### src/rtl/gf_mult_serial.sv
// Bit-serial GF(2^M) multiplier: one multiplier bit per clock, MSB first, reduced
// modulo POLY, with valid/ready handshakes on both the operand and product sides.
module gf_mult_serial #(
   parameter int unsigned M    = 8,
   parameter logic [M:0]  POLY = 'h11B
) (
   input  logic         clk,
   input  logic         rst_n,
   input  logic         in_valid,
   output logic         in_ready,
   input  logic [M-1:0] a,
   input  logic [M-1:0] b,
   output logic         out_valid,
   input  logic         out_ready,
   output logic [M-1:0] product,
   output logic         busy
);

   localparam int unsigned CW = $clog2(M);
   localparam logic [CW-1:0] CNT_LAST = CW'(M - 1);

   typedef enum logic [1:0] {
      S_IDLE,
      S_RUN,
      S_DONE
   } state_t;

   state_t         state_q;
   logic [M-1:0]   a_q, b_q, acc_q, acc_d, product_q;
   logic [CW-1:0]  cnt_q;
   logic           in_ready_q, out_valid_q, busy_q;

   // Horner step: multiply the running sum by x, fold the overflow back through
   // the low bits of POLY, then add in a when the current multiplier bit is set.
   always_comb begin
      acc_d = {acc_q[M-2:0], 1'b0};
      if (acc_q[M-1]) acc_d = acc_d ^ POLY[M-1:0];
      if (b_q[cnt_q]) acc_d = acc_d ^ a_q;
   end

   // NOTE: every register, operands included, is reset so an abort leaves no stale result.
   always_ff @(posedge clk or negedge rst_n) begin
      if (!rst_n) begin
         state_q     <= S_IDLE;
         a_q         <= '0;
         b_q         <= '0;
         acc_q       <= '0;
         cnt_q       <= '0;
         product_q   <= '0;
         in_ready_q  <= 1'b1;
         out_valid_q <= 1'b0;
         busy_q      <= 1'b0;
      end else begin
         unique case (state_q)
            S_IDLE: begin
               if (in_valid) begin
                  a_q        <= a;
                  b_q        <= b;
                  acc_q      <= '0;
                  cnt_q      <= CNT_LAST;
                  state_q    <= S_RUN;
                  in_ready_q <= 1'b0;
                  busy_q     <= 1'b1;
               end
            end
            S_RUN: begin
               acc_q <= acc_d;
               if (cnt_q == '0) begin
                  product_q   <= acc_d;
                  state_q     <= S_DONE;
                  out_valid_q <= 1'b1;
               end else begin
                  cnt_q <= cnt_q - 1'b1;
               end
            end
            S_DONE: begin
               // Acceptance waits for the IDLE cycle so the two handshakes never share an edge.
               if (out_ready) begin
                  state_q     <= S_IDLE;
                  out_valid_q <= 1'b0;
                  in_ready_q  <= 1'b1;
                  busy_q      <= 1'b0;
               end
            end
            default: state_q <= S_IDLE;
         endcase
      end
   end

   assign in_ready  = in_ready_q;
   assign out_valid = out_valid_q;
   assign product   = product_q;
   assign busy      = busy_q;

endmodule

### config.mk
export PLATFORM = asap7
export DESIGN_NAME = gf_mult_serial
export DESIGN_NICKNAME = d
export VERILOG_FILES = /design/src/rtl/gf_mult_serial.sv
export SDC_FILE = /design/constraint.sdc
export NUM_CORES = 1
export LEC_CHECK = 0
export BUFFER_PORTS_ARGS = -buffer_cell BUFx2_ASAP7_75t_R
export CAP_MARGIN = 20
export CORE_MARGIN = 2.5
export CORE_UTILIZATION = 50
export CORNER = TC
export DETAILED_ROUTE_END_ITERATION = 6
export HOLD_SLACK_MARGIN = 12.0
export PLACE_DENSITY_LB_ADDON = 0.12
export SLEW_MARGIN = 5
export SYNTH_ARGS = -nofsm -noshare
export SYNTH_HDL_FRONTEND = slang
export SYNTH_SLANG_ARGS = --single-unit
### constraint.sdc
# times in ps, capacitances in fF
create_clock -name clk -period 500 [get_ports clk]
set_clock_uncertainty 5 [all_clocks]
set_input_delay 25 -clock clk [delete_from_list [all_inputs] [get_ports clk]]
set_output_delay 25 -clock clk [all_outputs]
set_load 1 [all_outputs]
==> results.md <==
* Status: finished, final reports clean
* WL final at 591 microns
* Synth Register Bits at 40
* Post-Synthesis Cells at 200
* Row Count at 28
* Setup total negative slack at 0 ps
* Initial DRC Count at 51
* Setup violations, final at 0
* CP Capture Point: product[7]$_DFFE_PN0P_
* Area grow syn2layout at 24.9%
* Sequential area share after synthesis at 0.487
* Gp weighted congestion at 0.545
* Final Util at 0.657
* Synth Area per Inst at between 0.15 and 0.2 sq um
* First-pass DRT Iterations at 4
* # clock sinks at 40
* Htree depth at 2
* Grt total ovfl at 0
* Max Clock Freq at 3090 MHz
* Register Area at between 15 and 20 sq um
* Setup ws final at 177 ps
* Starting Density at 0.526
* # DRC at 0
* Nets@finish at between 300 and 400
* CP startpoint kind: register
* CTS tree: done
* Crit path max fanout at 16
* Lkg Pwr at ~23 nW
* IO buf count at 30
* Reg-to-Reg Start: cnt_q[0]$_DFFE_PN0P_
* I/O Pins at 31
* Worst Setup SP: cnt_q[0]$_DFFE_PN0P_
* CTS Buf Count at 5
* Detailed Place HPWL at 428 microns
* Routed Antenna Nets at 0
* CP max-delay cell: DFFASRHQNx1
* Final hold violations at 0
* Ant. Diodes at 0
* Most common cell in the netlist: DFFASRHQNx1
* Synth area leaders: DFFASRHQNx1, AO31x2, INVx1, AO21x1, NOR2x1
* First-pass GRT wire length at approximately 950 microns
* Worst path cell trace: AND3x1, AND3x1, NOR2x1, AO31x2
* Fin crit share at 0.647
* Slew Limit Fails at 0
* Critical Path Sink Type: register
* Asr flop ratio synth at 1.00
* CTS max path bufs at 2
* Number of global-route vias before repair at roughly 2.0k
* Die Y-Extent at 12.9 microns
* Clk root buf: BUFx2
* Vias at 2095
* Slowest stage delay, CP at 108 ps
* Largest net degree at the start of global routing at 39
* RSZ-0062 raised after global routing: no
* Worst Tran Pin Value at between 150 and 200 ps
* Syn. warnings at 1
* Full die area at between 150 and 200 sq um
* Mapped cell area at around 31 sq um
* MaxCap Viol Count at 0
* Setup WS pre-CTS at 182 ps
* Share of layout cells above drive strength 1 at 0.379
* Reg2Reg Depth at 4
* Crit Path Class: reg -> reg
* Arrival @ worst endpoint at around 370 ps
* Top cell type's share of synthesized area at 0.487
* Top_reg_cell synth: DFFASRHQNx1
* Clock Latency Late Sink at roughly 53 ps
* Routed vias/inst at 5.87
* Top cells by count, synth: DFFASRHQNx1, INVx1, AO21x1, AO31x2, NOR2x1
* Min Tclk post-route at 323 ps
* Core area at approximately 59 sq um
* Area of the multi-input gates at around 13 sq um
* Relative max-transition margin at 0.452
* PwrDens at 12800 mW/mm^2
* GRT Overall Usage at 0.0441
* Yosys top cell by area: DFFASRHQNx1
* Fillers at 307
* Reg2reg end: product[7]$_DFFE_PN0P_
* Req. time, crit path at 545 ps
* Wire per inst at 1.66 microns
* Hold Crit Class: in -> reg
* Clock-pin slew on the worst setup and hold paths at ~34 ps
* Die width at 12.9 microns
* Reg2reg setup slack at 177 ps
* Yosys cell types at 24
* Worst path most repeated cell: AND3x1
* Peak VDD IR at 2.66 mV
[state kept, by name, indices dropped and copies added (netlist names)]
register   count
acc_q          8
busy           1
cnt_q          3
product        8
state_q        2
a_q            8
b_q            8
in_ready       1
out_valid      1
[layout make-up]
type / instances / share of cell area
inverters: 37 / 0.0416
tie cells: 40 / 0.0450
well taps: 56 / 0.0420
clock buffers: 8 / 0.0176
flip-flops and latches: 40 / 0.390
multi-input cells: 112 / 0.344
repair buffers: 64 / 0.120
[critical path: cells and delay by family, from the launching register on]
| kind | cells | cell delay [ps] |
|---|---|---|
| AND/OR/NAND/NOR | 3 | 176 |
| flip-flops | 1 | 108 |
| AO/OA/AOI/OAI | 1 | 27 |
[cells in the final DEF (no fill, tap or decap), types with 2 or more instances in the layout]
master	Yosys	final
NOR3x1	2	2
OR4x1	8	8
NOR2x1	14	14
AND3x1	5	5
AO31x2	16	16
OA21x2	2	2
DFFASRHQNx1	40	40
XOR2x2	3	3
OR3x1	4	4
AO21x1	18	18
XNOR2x2	3	3
AND2x2	13	13
BUFx2	5	71
TIEHIx1	1	40
OAI21x1	2	2
INVx1	37	37
AO32x1	8	8
OA211x2	4	4
AOI21x1	2	2
NAND2x1	7	7
[metal layers]
| metal | wire, microns | global-route usage | part of all wire |
|---|---|---|---|
| M2 | 221 | 0.0923 | 0.37 |
| M3 | 281 | 0.0864 | 0.48 |
| M4 | 49 | 0.0172 | 0.083 |
| M5 | 38 | 0.0193 | 0.064 |
| M6 | 0 | 0 | 0 |
| M7 | 0 | 0 | 0 |
[power by group]
group / switching, mW / internal [mW] / total, mW
logic: 0.129 / 0.126 / 0.255
registers: 0.0390 / 0.154 / 0.193
clock network: 0.0286 / 0.0207 / 0.0494
total: 0.197 / 0.301 / 0.497
[worst min-delay path by stage]
stage	startpoint	to	slack (ps)	cells after the start
after floorplan	rst_n	in_ready$_DFFE_PN1P_	-7	0
after detailed placement	b[2]	b_q[2]$_DFFE_PN0P_	45	2
final	a[5]	a_q[5]$_DFFE_PN0P_	15	4
after global placement	b[4]	b_q[4]$_DFFE_PN0P_	45	2
after global routing	a[5]	a_q[5]$_DFFE_PN0P_	12	4
after CTS	a[4]	a_q[4]$_DFFE_PN0P_	12	4
[through the flow]
step / instances / hold WS, ps / total power [mW] / instance area [sq um]
after floorplan: 239 / -6.67 / 0.419 / 32.8
after global placement: 315 / 44.6 / 0.445 / 35.7
after detailed placement: 315 / 45.0 / 0.447 / 35.7
after CTS: 349 / 12.2 / 0.499 / 38.3
after global routing: 357 / 12.0 / 0.517 / 38.9
final: 357 / 14.7 / 0.497 / 38.9
[logic make-up after synthesis]
logic type      synth area share
compound gates             0.237
simple gates               0.161
xor+xnor                  0.0309
buf+inv                   0.0824
other cells              0.00141
flops                      0.487
[what timing repair did]
action | in CTS | in global routing
setup buffers | 0 | 0
hold buffers | 26 | 8
endpoints found under the hold margin | 59 | 8
resized for setup | 0 | 0
(Power assumes the default switching activity.)
